## src/rtl/contactor_driver.sv

```systemverilog
// rtl/contactor_driver.sv - coil sequencer with debounced aux feedback, confirmation timeouts and fault latch
// Optional build macro CONTACTOR_PERMIT_GATE_EN gates the registered coil drive with i_Permit combinationally.
module contactor_driver #(
    parameter int DEBOUNCE      = 4,
    parameter int CLOSE_TIMEOUT = 20,
    parameter int OPEN_TIMEOUT  = 20,
    parameter int CNT_W         = 16
) (
    input  logic       i_Clk,
    input  logic       i_Rst,
    input  logic       i_Cmd,
    input  logic       i_Permit,
    input  logic       i_Aux,
    input  logic       i_FaultClr,
    output logic       o_Coil,
    output logic       o_Fb,
    output logic       o_Busy,
    output logic       o_Fault,
    output logic [1:0] o_FaultCode
);

    typedef enum logic [2:0] {
        ST_OPEN,
        ST_CLOSING,
        ST_CLOSED,
        ST_OPENING,
        ST_FAULT
    } state_t;

    localparam logic [CNT_W-1:0] DEB_LAST   = CNT_W'(DEBOUNCE - 1);
    localparam logic [CNT_W-1:0] CLOSE_LAST = CNT_W'(CLOSE_TIMEOUT - 1);
    localparam logic [CNT_W-1:0] OPEN_LAST  = CNT_W'(OPEN_TIMEOUT - 1);
    localparam logic [CNT_W-1:0] CNT_ONE    = CNT_W'(1);

    localparam logic [1:0] CODE_NONE  = 2'b00;
    localparam logic [1:0] CODE_CLOSE = 2'b01;
    localparam logic [1:0] CODE_OPEN  = 2'b10;
    localparam logic [1:0] CODE_UNEXP = 2'b11;

    state_t           state_q, state_d;
    logic [1:0]       code_q, code_d;
    logic [CNT_W-1:0] tmo_q, tmo_d;
    logic [CNT_W-1:0] deb_q, deb_d;
    logic             sync1_q;
    logic             aux_s_q;
    logic             fb_q, fb_d;
    logic             coil_reg;

    always_ff @(posedge i_Clk or posedge i_Rst) begin
        if (i_Rst) begin
            state_q <= ST_OPEN;
            code_q  <= CODE_NONE;
            tmo_q   <= '0;
            deb_q   <= '0;
            sync1_q <= 1'b0;
            aux_s_q <= 1'b0;
            fb_q    <= 1'b0;
        end else begin
            state_q <= state_d;
            code_q  <= code_d;
            tmo_q   <= tmo_d;
            deb_q   <= deb_d;
            sync1_q <= i_Aux;
            aux_s_q <= sync1_q;
            fb_q    <= fb_d;
        end
    end

    // A disagreement must persist DEBOUNCE consecutive cycles; any agreement restarts the count.
    always_comb begin
        deb_d = '0;
        fb_d  = fb_q;
        if (aux_s_q != fb_q) begin
            if (deb_q == DEB_LAST) begin
                fb_d = aux_s_q;
            end else begin
                deb_d = deb_q + CNT_ONE;
            end
        end
    end

    // Timeout counter defaults to zero, so any transition into a busy state starts it fresh.
    always_comb begin
        state_d = state_q;
        code_d  = code_q;
        tmo_d   = '0;
        case (state_q)
            ST_OPEN: begin
                if (fb_q) begin
                    state_d = ST_FAULT;
                    code_d  = CODE_UNEXP;
                end else if (i_Cmd && i_Permit) begin
                    state_d = ST_CLOSING;
                end
            end
            ST_CLOSING: begin
                if (fb_q) begin
                    state_d = ST_CLOSED;
                end else if (!i_Permit || !i_Cmd) begin
                    state_d = ST_OPENING;
                end else if (tmo_q == CLOSE_LAST) begin
                    state_d = ST_FAULT;
                    code_d  = CODE_CLOSE;
                end else begin
                    tmo_d = tmo_q + CNT_ONE;
                end
            end
            ST_CLOSED: begin
                if (!fb_q) begin
                    state_d = ST_FAULT;
                    code_d  = CODE_UNEXP;
                end else if (!i_Permit || !i_Cmd) begin
                    state_d = ST_OPENING;
                end
            end
            ST_OPENING: begin
                if (!fb_q) begin
                    state_d = ST_OPEN;
                end else if (tmo_q == OPEN_LAST) begin
                    state_d = ST_FAULT;
                    code_d  = CODE_OPEN;
                end else begin
                    tmo_d = tmo_q + CNT_ONE;
                end
            end
            ST_FAULT: begin
                if (i_FaultClr && !fb_q) begin
                    state_d = ST_OPEN;
                    code_d  = CODE_NONE;
                end
            end
            default: begin
                state_d = ST_OPEN;
                code_d  = CODE_NONE;
            end
        endcase
    end

    assign coil_reg    = (state_q == ST_CLOSING) || (state_q == ST_CLOSED);
    assign o_Busy      = (state_q == ST_CLOSING) || (state_q == ST_OPENING);
    assign o_Fault     = (state_q == ST_FAULT);
    assign o_FaultCode = code_q;
    assign o_Fb        = fb_q;

`ifdef CONTACTOR_PERMIT_GATE_EN
    assign o_Coil = coil_reg & i_Permit;
`else
    assign o_Coil = coil_reg;
`endif

endmodule

```

## config.mk

```make
export PLATFORM = ihp-sg13g2
export DESIGN_NAME = contactor_driver
export DESIGN_NICKNAME = d
export VERILOG_FILES = /design/src/rtl/contactor_driver.sv
export SDC_FILE = /design/constraint.sdc
export NUM_CORES = 1
export LEC_CHECK = 0
export ABC_CLOCK_PERIOD_IN_PS = 2800
export BUFFER_PORTS_ARGS = -buffer_cell sg13g2_buf_4
export CORE_UTILIZATION = 55
export DETAILED_ROUTE_END_ITERATION = 8
export HOLD_SLACK_MARGIN = 0.15
export PLACE_DENSITY = 0.8
export SYNTH_ARGS = -nofsm -noshare
export SYNTH_HDL_FRONTEND = slang
export SYNTH_SLANG_ARGS = --single-unit
```

## constraint.sdc

```tcl
create_clock -name i_Clk -period 2.8 [get_ports i_Clk]
set_input_delay 0.14 -clock i_Clk [delete_from_list [all_inputs] [get_ports i_Clk]]
set_output_delay 0.14 -clock i_Clk [all_outputs]
set_load 0.02 [all_outputs]
```

## ihp-sg13g2_excerpts/config.mk

```make
# Some lines of ihp-sg13g2/config.mk
# The design's config.mk overrides what is set with ?=.
export DONT_USE_CELLS += \
sg13g2_lgcp_1 \
sg13g2_sighold \
sg13g2_slgcp_1 \
sg13g2_dfrbp_2
export CORE_MARGIN ?= 17.5
export PLACE_DENSITY ?= 0.65
export MIN_ROUTING_LAYER    ?= Metal2
export MAX_ROUTING_LAYER    ?= Metal5
```

## ihp-sg13g2_excerpts/tech.lef

```lef
# Some lines of ihp-sg13g2/lef/sg13g2_tech.lef
LAYER Metal2
  TYPE ROUTING ;
  DIRECTION VERTICAL ;
  PITCH 0.48 ;
  WIDTH 0.20 ;
END Metal2
LAYER Metal3
  TYPE ROUTING ;
  DIRECTION HORIZONTAL ;
  PITCH 0.42 ;
  WIDTH 0.20 ;
END Metal3
LAYER Metal4
  TYPE ROUTING ;
  DIRECTION VERTICAL ;
  PITCH 0.48 ;
  WIDTH 0.20 ;
END Metal4
LAYER Metal5
  TYPE ROUTING ;
  DIRECTION HORIZONTAL ;
  PITCH 0.42 ;
  WIDTH 0.20 ;
END Metal5
# Some lines of ihp-sg13g2/lef/sg13g2_stdcell.lef
SITE CoreSite
  CLASS CORE ;
  SIZE 0.48 BY 3.78 ;
END CoreSite
```

## ihp-sg13g2_excerpts/setRC.tcl

```tcl
# Some lines of ihp-sg13g2/setRC.tcl
# kohm/um and pF/um, for estimates until the routed wires are extracted.
set_layer_rc -layer Metal2 -resistance 2.53519E-03 -capacitance 1.69121E-04
set_layer_rc -layer Metal3 -resistance 1.54329E-03 -capacitance 1.82832E-04
set_layer_rc -layer Metal4 -resistance 6.31424E-04 -capacitance 1.66454E-04
set_layer_rc -layer Metal5 -resistance 6.84051E-04 -capacitance 8.57431E-05
set_wire_rc -signal -resistance 2.07259E-03 -capacitance 1.73072E-04
set_wire_rc -clock -resistance 2.48603E-03 -capacitance 1.44812E-04
```

## ihp-sg13g2_excerpts/cells.lib

```liberty
/* Excerpt of the cell library that the flow read, with its values unchanged. Cells: for some kinds
   of gate, the type with the most total area after synthesis. Some cells of the worst setup path
   after layout are included. Delay tables are given for some arcs of that path, cut to the rows and
   columns near its slews and loads. Where several tables fit an arc's edges, the slowest sets its
   delay; tables that set no delay on this path are left out. Further tables are examples, with
   their first few index points only. Everything else is left out. */
/* ihp-sg13g2/lib/sg13g2_stdcell_typ_1p20V_25C.lib */
library (sg13g2_stdcell_typ_1p20V_25C) {
  delay_model : table_lookup;
  capacitive_load_unit (1,pf);
  leakage_power_unit : "1pW";
  time_unit : "1ns";
  voltage_unit : "1V";
  input_threshold_pct_fall : 50;
  input_threshold_pct_rise : 50;
  nom_temperature : 25;
  nom_voltage : 1.2;
  output_threshold_pct_fall : 50;
  output_threshold_pct_rise : 50;
  slew_lower_threshold_pct_fall : 20;
  slew_lower_threshold_pct_rise : 20;
  slew_upper_threshold_pct_fall : 80;
  slew_upper_threshold_pct_rise : 80;
  operating_conditions (sg13g2_stdcell_typ_1p20V_25C) {
    process : 1;
    temperature : 25;
    voltage : 1.2;
  }
  lu_table_template (TIMING_DELAY_7x7ds1) {
    variable_1 : input_net_transition;
    variable_2 : total_output_net_capacitance;
  }
  power_lut_template (passive_POWER_7x1ds1) {
    variable_1 : input_transition_time;
  }
  cell (sg13g2_dfrbpq_1) {
    area : 48.9888;
    cell_leakage_power : 510.516;
    pin (Q) {
      direction : "output";
      function : "IQ";
      timing () {
        related_pin : "CLK";
        timing_sense : non_unate;
        timing_type : rising_edge;
        cell_rise (TIMING_DELAY_7x7ds1) {
          index_1 ("0.0186, 0.0966");
          index_2 ("0.001, 0.0234");
          values ( \
            "0.156312, 0.221556", \
            "0.193883, 0.259702" \
          );
        }
      }
    }
    pin (CLK) {
      direction : "input";
      capacitance : 0.00276968;
      rise_capacitance : 0.00296935;
      fall_capacitance : 0.00253673;
      internal_power () {
        rise_power (passive_POWER_7x1ds1) {
          index_1 ("0.0186, 0.0966");
          values ( \
            "0.0110468, 0.0106605" \
          );
        }
      }
    }
    pin (D) {
      direction : "input";
      capacitance : 0.00141962;
      rise_capacitance : 0.00140953;
      fall_capacitance : 0.00142972;
    }
    pin (RESET_B) {
      direction : "input";
      capacitance : 0.00508666;
      rise_capacitance : 0.00509659;
      fall_capacitance : 0.00507838;
    }
    ff (IQ,IQN) {
      clear : "RESET_B'";
      clocked_on : "CLK";
      next_state : "D";
    }
  }
  cell (sg13g2_nand3_1) {
    area : 9.072;
    cell_leakage_power : 87.1848;
    pin (Y) {
      direction : "output";
      function : "!(A*B*C)";
    }
    pin (A) {
      direction : "input";
      capacitance : 0.00287977;
      rise_capacitance : 0.00291574;
      fall_capacitance : 0.0028438;
    }
    pin (B) {
      direction : "input";
      capacitance : 0.00300949;
      rise_capacitance : 0.00311491;
      fall_capacitance : 0.00290407;
    }
    pin (C) {
      direction : "input";
      capacitance : 0.00297917;
      rise_capacitance : 0.00310025;
      fall_capacitance : 0.00285809;
    }
  }
  cell (sg13g2_nand4_1) {
    area : 10.8864;
    pin (Y) {
      direction : "output";
      function : "!(A*B*C*D)";
      timing () {
        related_pin : "B";
        timing_sense : negative_unate;
        timing_type : combinational;
        cell_fall (TIMING_DELAY_7x7ds1) {
          index_1 ("0.0966, 0.174");
          index_2 ("0.001, 0.0234, 0.039");
          values ( \
            "0.0971045, 0.281225, 0.404159", \
            "0.115536, 0.311595, 0.435433" \
          );
        }
      }
      timing () {
        related_pin : "D";
        timing_sense : negative_unate;
        timing_type : combinational;
        cell_fall (TIMING_DELAY_7x7ds1) {
          index_1 ("0.0966, 0.174, 0.3294");
          index_2 ("0.001, 0.0234");
          values ( \
            "0.108794, 0.289985", \
            "0.1265, 0.313436", \
            "0.15249, 0.354015" \
          );
        }
      }
    }
    pin (A) {
      direction : "input";
      capacitance : 0.00287103;
      rise_capacitance : 0.00290247;
      fall_capacitance : 0.00283958;
    }
    pin (B) {
      direction : "input";
      capacitance : 0.00301034;
      rise_capacitance : 0.00310698;
      fall_capacitance : 0.00291369;
    }
    pin (C) {
      direction : "input";
      capacitance : 0.00302907;
      rise_capacitance : 0.00313842;
      fall_capacitance : 0.00291972;
    }
    pin (D) {
      direction : "input";
      capacitance : 0.00299934;
      rise_capacitance : 0.00312127;
      fall_capacitance : 0.00287742;
    }
  }
  cell (sg13g2_nor2_1) {
    area : 7.2576;
    cell_leakage_power : 82.9235;
    pin (Y) {
      direction : "output";
      function : "!(A+B)";
    }
    pin (A) {
      direction : "input";
      capacitance : 0.00304068;
      rise_capacitance : 0.00301218;
      fall_capacitance : 0.00306918;
    }
    pin (B) {
      direction : "input";
      capacitance : 0.00291906;
      rise_capacitance : 0.00299277;
      fall_capacitance : 0.00284534;
    }
  }
  cell (sg13g2_nor2_2) {
    area : 10.8864;
    pin (Y) {
      direction : "output";
      function : "!(A+B)";
      timing () {
        related_pin : "B";
        timing_sense : negative_unate;
        timing_type : combinational;
        cell_rise (TIMING_DELAY_7x7ds1) {
          index_1 ("0.0186, 0.0966");
          index_2 ("0.001, 0.0234, 0.039");
          values ( \
            "0.0310609, 0.0993172, 0.144975", \
            "0.0515849, 0.133242, 0.179925" \
          );
        }
      }
    }
    pin (A) {
      direction : "input";
      capacitance : 0.00580332;
      rise_capacitance : 0.0057576;
      fall_capacitance : 0.00584904;
    }
    pin (B) {
      direction : "input";
      capacitance : 0.00560432;
      rise_capacitance : 0.00575112;
      fall_capacitance : 0.00545751;
    }
  }
  cell (sg13g2_nor4_2) {
    area : 21.7728;
    pin (Y) {
      direction : "output";
      function : "!(A+B+C+D)";
      timing () {
        related_pin : "B";
        timing_sense : negative_unate;
        timing_type : combinational;
        cell_rise (TIMING_DELAY_7x7ds1) {
          index_1 ("0.0966, 0.174, 0.3294, 0.6408");
          index_2 ("0.001, 0.0468");
          values ( \
            "0.131772, 0.407908", \
            "0.148284, 0.429142", \
            "0.171035, 0.469407", \
            "0.198486, 0.541047" \
          );
        }
      }
    }
    pin (A) {
      direction : "input";
      capacitance : 0.00575888;
      rise_capacitance : 0.00569235;
      fall_capacitance : 0.0058254;
    }
    pin (B) {
      direction : "input";
      capacitance : 0.00571716;
      rise_capacitance : 0.00569981;
      fall_capacitance : 0.0057345;
    }
    pin (C) {
      direction : "input";
      capacitance : 0.00567206;
      rise_capacitance : 0.00570015;
      fall_capacitance : 0.00564397;
    }
    pin (D) {
      direction : "input";
      capacitance : 0.00553397;
      rise_capacitance : 0.00571868;
      fall_capacitance : 0.00534926;
    }
  }
  cell (sg13g2_xor2_1) {
    area : 14.5152;
    cell_leakage_power : 184.817;
    pin (X) {
      direction : "output";
      function : "(A^B)";
      timing () {
        related_pin : "B";
        timing_sense : positive_unate;
        timing_type : combinational;
        when : "!A";
        cell_fall (TIMING_DELAY_7x7ds1) {
          index_1 ("0.0186, 0.0966, 0.174");
          index_2 ("0.001, 0.0234");
          values ( \
            "0.0809645, 0.141876", \
            "0.112178, 0.174534", \
            "0.133433, 0.197358" \
          );
        }
      }
    }
    pin (A) {
      direction : "input";
      capacitance : 0.00574527;
      rise_capacitance : 0.00581365;
      fall_capacitance : 0.00567688;
    }
    pin (B) {
      direction : "input";
      capacitance : 0.00513561;
      rise_capacitance : 0.00521677;
      fall_capacitance : 0.00505445;
    }
  }
}
```

* Use of the excerpt's cells after synthesis *
cells by type
  cell type                      number  total area (µm²)
  dfrbpq_1                       40      1959.6
  nor2_1                         41      297.6
  xor2_1                         17      246.8
  nand3_1                        11      99.8
  nand4_1                        8       87.1
  nor4_2                         2       43.5
  nor2_2                         1       10.9
  types not in the excerpt (20)  105     1028.7
  total                          225     3773.9

* Slew, load and delay along the final worst setup path *
With extracted wires. A load is pins plus wire; the timer also models wire resistance, so a delay can differ from the table's value at that load.

launch
  path kind = reg2reg
  launch clock arrival = 0.2248 ns

arcs
  cell type  arc       transitions   wire delay to the input (ns)  input transition (ns)  fanout  output load (pF)  arc delay (ns)  output arrival (ns)
  dfrbpq_1   CLK -> Q  rise -> rise  0.0000                        0.0436                 5       0.0227            0.2316          0.4564
  nand4_1    B -> Y    rise -> fall  0.0001                        0.0988                 3       0.0203            0.2566          0.7131
  nor4_2     B -> Y    fall -> rise  0.0004                        0.2502                 4       0.0178            0.2659          0.9793
  nand4_1    D -> Y    rise -> fall  0.0001                        0.2140                 1       0.0058            0.1737          1.1532
  xor2_1     B -> X    fall -> fall  0.0000                        0.1078                 1       0.0061            0.1296          1.2828
  nor2_2     B -> Y    fall -> rise  0.0001                        0.0683                 1       0.0039            0.0542          1.3371

at the end point
  data arrival time = 1.3371 ns
  data required time = 2.9048 ns
  path slack = 1.5677 ns

==> results.json <==
{
  "outcome": "finished, final reports clean",
  "final_cells": 251,
  "cts-htree-levels": 3,
  "hold_ws_ps": 196,
  "drtIter0Drc": 47,
  "cp_data_required_time_ps": 2900,
  "reg2reg_to": "deb_q[15]",
  "synthToLayoutAreaGrowth_pct": 9.04,
  "fin_skew_ps": 5.25,
  "post_dp_cell_area_um2": 3970,
  "yosysTopAreaCellShare_pct": 51.9,
  "top_layer_used": "Metal4",
  "clkSinkCount": 40,
  "cp_slowest_stage_delay_ps": 270,
  "path_cells": "nand4_1 -> nor4_2 -> nand4_1 -> xor2_1 -> nor2_2",
  "cts_inserted_buffers": 9,
  "slowest_stage": "nor4_2",
  "crit_fanout": 5,
  "ys_ff_latch": 40,
  "routedWlPerCell_um": 21.7,
  "finalSetupViolations": 0,
  "hold_start": "sync1_q",
  "clock_latency_ps": 220,
  "syn_nets": 231,
  "final_core_util_pct": 62.8,
  "synth_area_leaders": "dfrbpq_1, nor2_1, xor2_1",
  "fp.dieH_um": 118,
  "fp-row-count": 21,
  "dr_wl_metal4_um": 77,
  "yosysWarnings": 1,
  "max_cap_viol_count": 0,
  "powerDensity_nw_per_um2": 369,
  "hold_path_class": "reg -> reg",
  "worst-setup-path-type": "reg -> reg",
  "ff_latch_area_um2": 1960,
  "cts_tree": "built",
  "cp_top_family": "simple AND/OR/NAND/NOR gates",
  "period_share_pct": 44.0,
  "period_needed_ps": 1230,
  "cp.depth": 5,
  "grt_pass1_vias": 1552,
  "slew_headroom_pct": 89.4,
  "drive_gt1_share_pct": 9.56,
  "grt_use_total_pct": 5.91,
  "r2r_cells": 5,
  "drv_fanout": 0,
  "clockBufferDepth": 2,
  "syn-cell-area_um2": 3770,
  "boundaryPins": 12,
  "reg2reg_slack_ps": 1570,
  "worstMarginPinSlew_ps": 266,
  "first_pass_iters": 4,
  "crit_top_cell": "nand4_1",
  "antenna_found_initial": 0,
  "fillCellCount": 334,
  "p_leak_uw": 0.170,
  "tap-cell-count": 0,
  "avgViaCountPerCell": 6.17,
  "initial_core_util_pct": 57.6,
  "gp_congestion": 0.446,
  "fmax_mhz": 812,
  "min_to": "aux_s_q",
  "route.antenna.remaining_nets": 0,
  "final_cell_area_um2": 4120,
  "fin_setup_tns_ps": 0,
  "drc": 0,
  "critPathBufInv": 0,
  "rsz0062_at_grt": "no",
  "grt_pass1_wl_mm": 9.19,
  "worstPathArrival_ps": 1340,
  "syn_inst": 225,
  "fp.dieArea_um2": 13900,
  "port_buffers": 11,
  "r2r_start": "deb_q[0]",
  "syn_avg_cell_area_um2": 16.8,
  "cts.clk_slew.worst_paths_ps": 40,
  "overflow": 0,
  "cts_root_buffer": "buf_4",
  "ys_seq_area_share_pct": 51.9,
  "cts_setup_buffers": 0,
  "multi_input_area_um2": 1700,
  "dpl.hpwl_mm": 4.08,
  "nets": 259,
  "die_w_um": 118,
  "dpl.cell_count": 241,
  "vdd_drop_max_mv": 2.64,
  "yosysTopAreaCell": "dfrbpq_1",
  "post_synth_num_cell_types": 27,
  "cp-start-kind": "flop",
  "core_um2": 6550,
  "via_count": 1549,
  "endpoint_kind": "flop",
  "wl_mm": 5.46,
  "metal2_length_mm": 3.12,
  "wl_metal3_mm": 2.26,
  "slew_violations": 0,
  "grt_max_degree": 9,
  "holdPathStages": 0,
  "antennaDiodeCount": 0,
  "finalHoldViolations": 0
}
-- routing by layer --
layer   global-route usage, %  up-vias
Metal1                      -      843
Metal2                   15.5      685
Metal3                   8.95       21
Metal4                      0        0
Metal5                      0        -
-- worst max path at each step --
stage | start | end | slack, ps
2_1_floorplan | deb_q[0] | deb_q[15] | 1720
3_3_place_gp | state_q[2] | state_q[2] | 1620
3_5_place_dp | deb_q[0] | deb_q[15] | 1580
4_1_cts | deb_q[0] | deb_q[15] | 1560
5_1_grt | deb_q[0] | deb_q[15] | 1460
6_report | deb_q[0] | deb_q[15] | 1570
-- through the flow --
stage	worst slack [ps]	power [uW]
floorplan	1720	1170
global placement	1620	1280
detailed placement	1580	1280
CTS	1560	1520
global route	1460	1590
finish	1570	1520
-- synthesized netlist by cell type, drive strengths merged --
master and number:
a21o 4, a22oi 2, nor2b 3, nor3 8
a221oi 1, nand2b 3, a21oi 8, dfrbpq 40
and2 7, mux2 2, o21ai 9, buf 8
xnor2 15, and4 2, nand2 13, or3 1
nor4 7, nand3 11, or2 4, nand4 8
inv 10, nor2 42, xor2 17
-- sequential cells by signal (all words and copies together), names as in the netlist --
| name | cells |
|---|---|
| o_Fb | 1 |
| aux_s_q | 1 |
| sync1_q | 1 |
| deb_q | 16 |
| tmo_q | 16 |
| state_q | 3 |
| o_FaultCode | 2 |
-- timing repair --
action | 4_1_cts | 5_1_grt
hold buffers | 1 | 0
gates resized for setup | 0 | 0
hold endpoints to repair | 1 | 0
-- logic make-up (layout without fill, tap and decap cells) --
family | after synthesis | in the layout | share of synthesized area, %
buf+inv | 18 | 44 | 3.03
flops | 40 | 40 | 51.9
simple gates | 109 | 109 | 25.4
compound gates | 24 | 24 | 6.39
xor+xnor | 32 | 32 | 12.3
mux | 2 | 2 | 0.962
-- cell usage in the layout (no fill, tap or decap), types with 4 or more instances in the layout --
cell | synthesis | final
a21o_1 | 4 | 4
a21oi_1 | 8 | 8
and2_1 | 7 | 7
buf_1 | 7 | 13
buf_4 | 0 | 20
dfrbpq_1 | 40 | 40
inv_1 | 10 | 10
nand2_1 | 13 | 13
nand3_1 | 11 | 11
nand4_1 | 8 | 8
nor2_1 | 41 | 41
nor3_1 | 8 | 8
nor4_1 | 5 | 5
o21ai_1 | 9 | 9
xnor2_1 | 15 | 15
xor2_1 | 17 | 17
-- final cells by class --
cell class	count	area share, %
clock buffers	9	3.17
inverters	10	1.32
multi-input cells	167	41.3
flip-flops and latches	40	47.6
repair buffers	25	6.57
-- report_power, final --
part	switching, uW	internal, uW	total [uW]
clock	125	118	243
combinational	206	167	372
sequential	43.5	858	901
No activity file was read; power rests on OpenSTA's default activity.
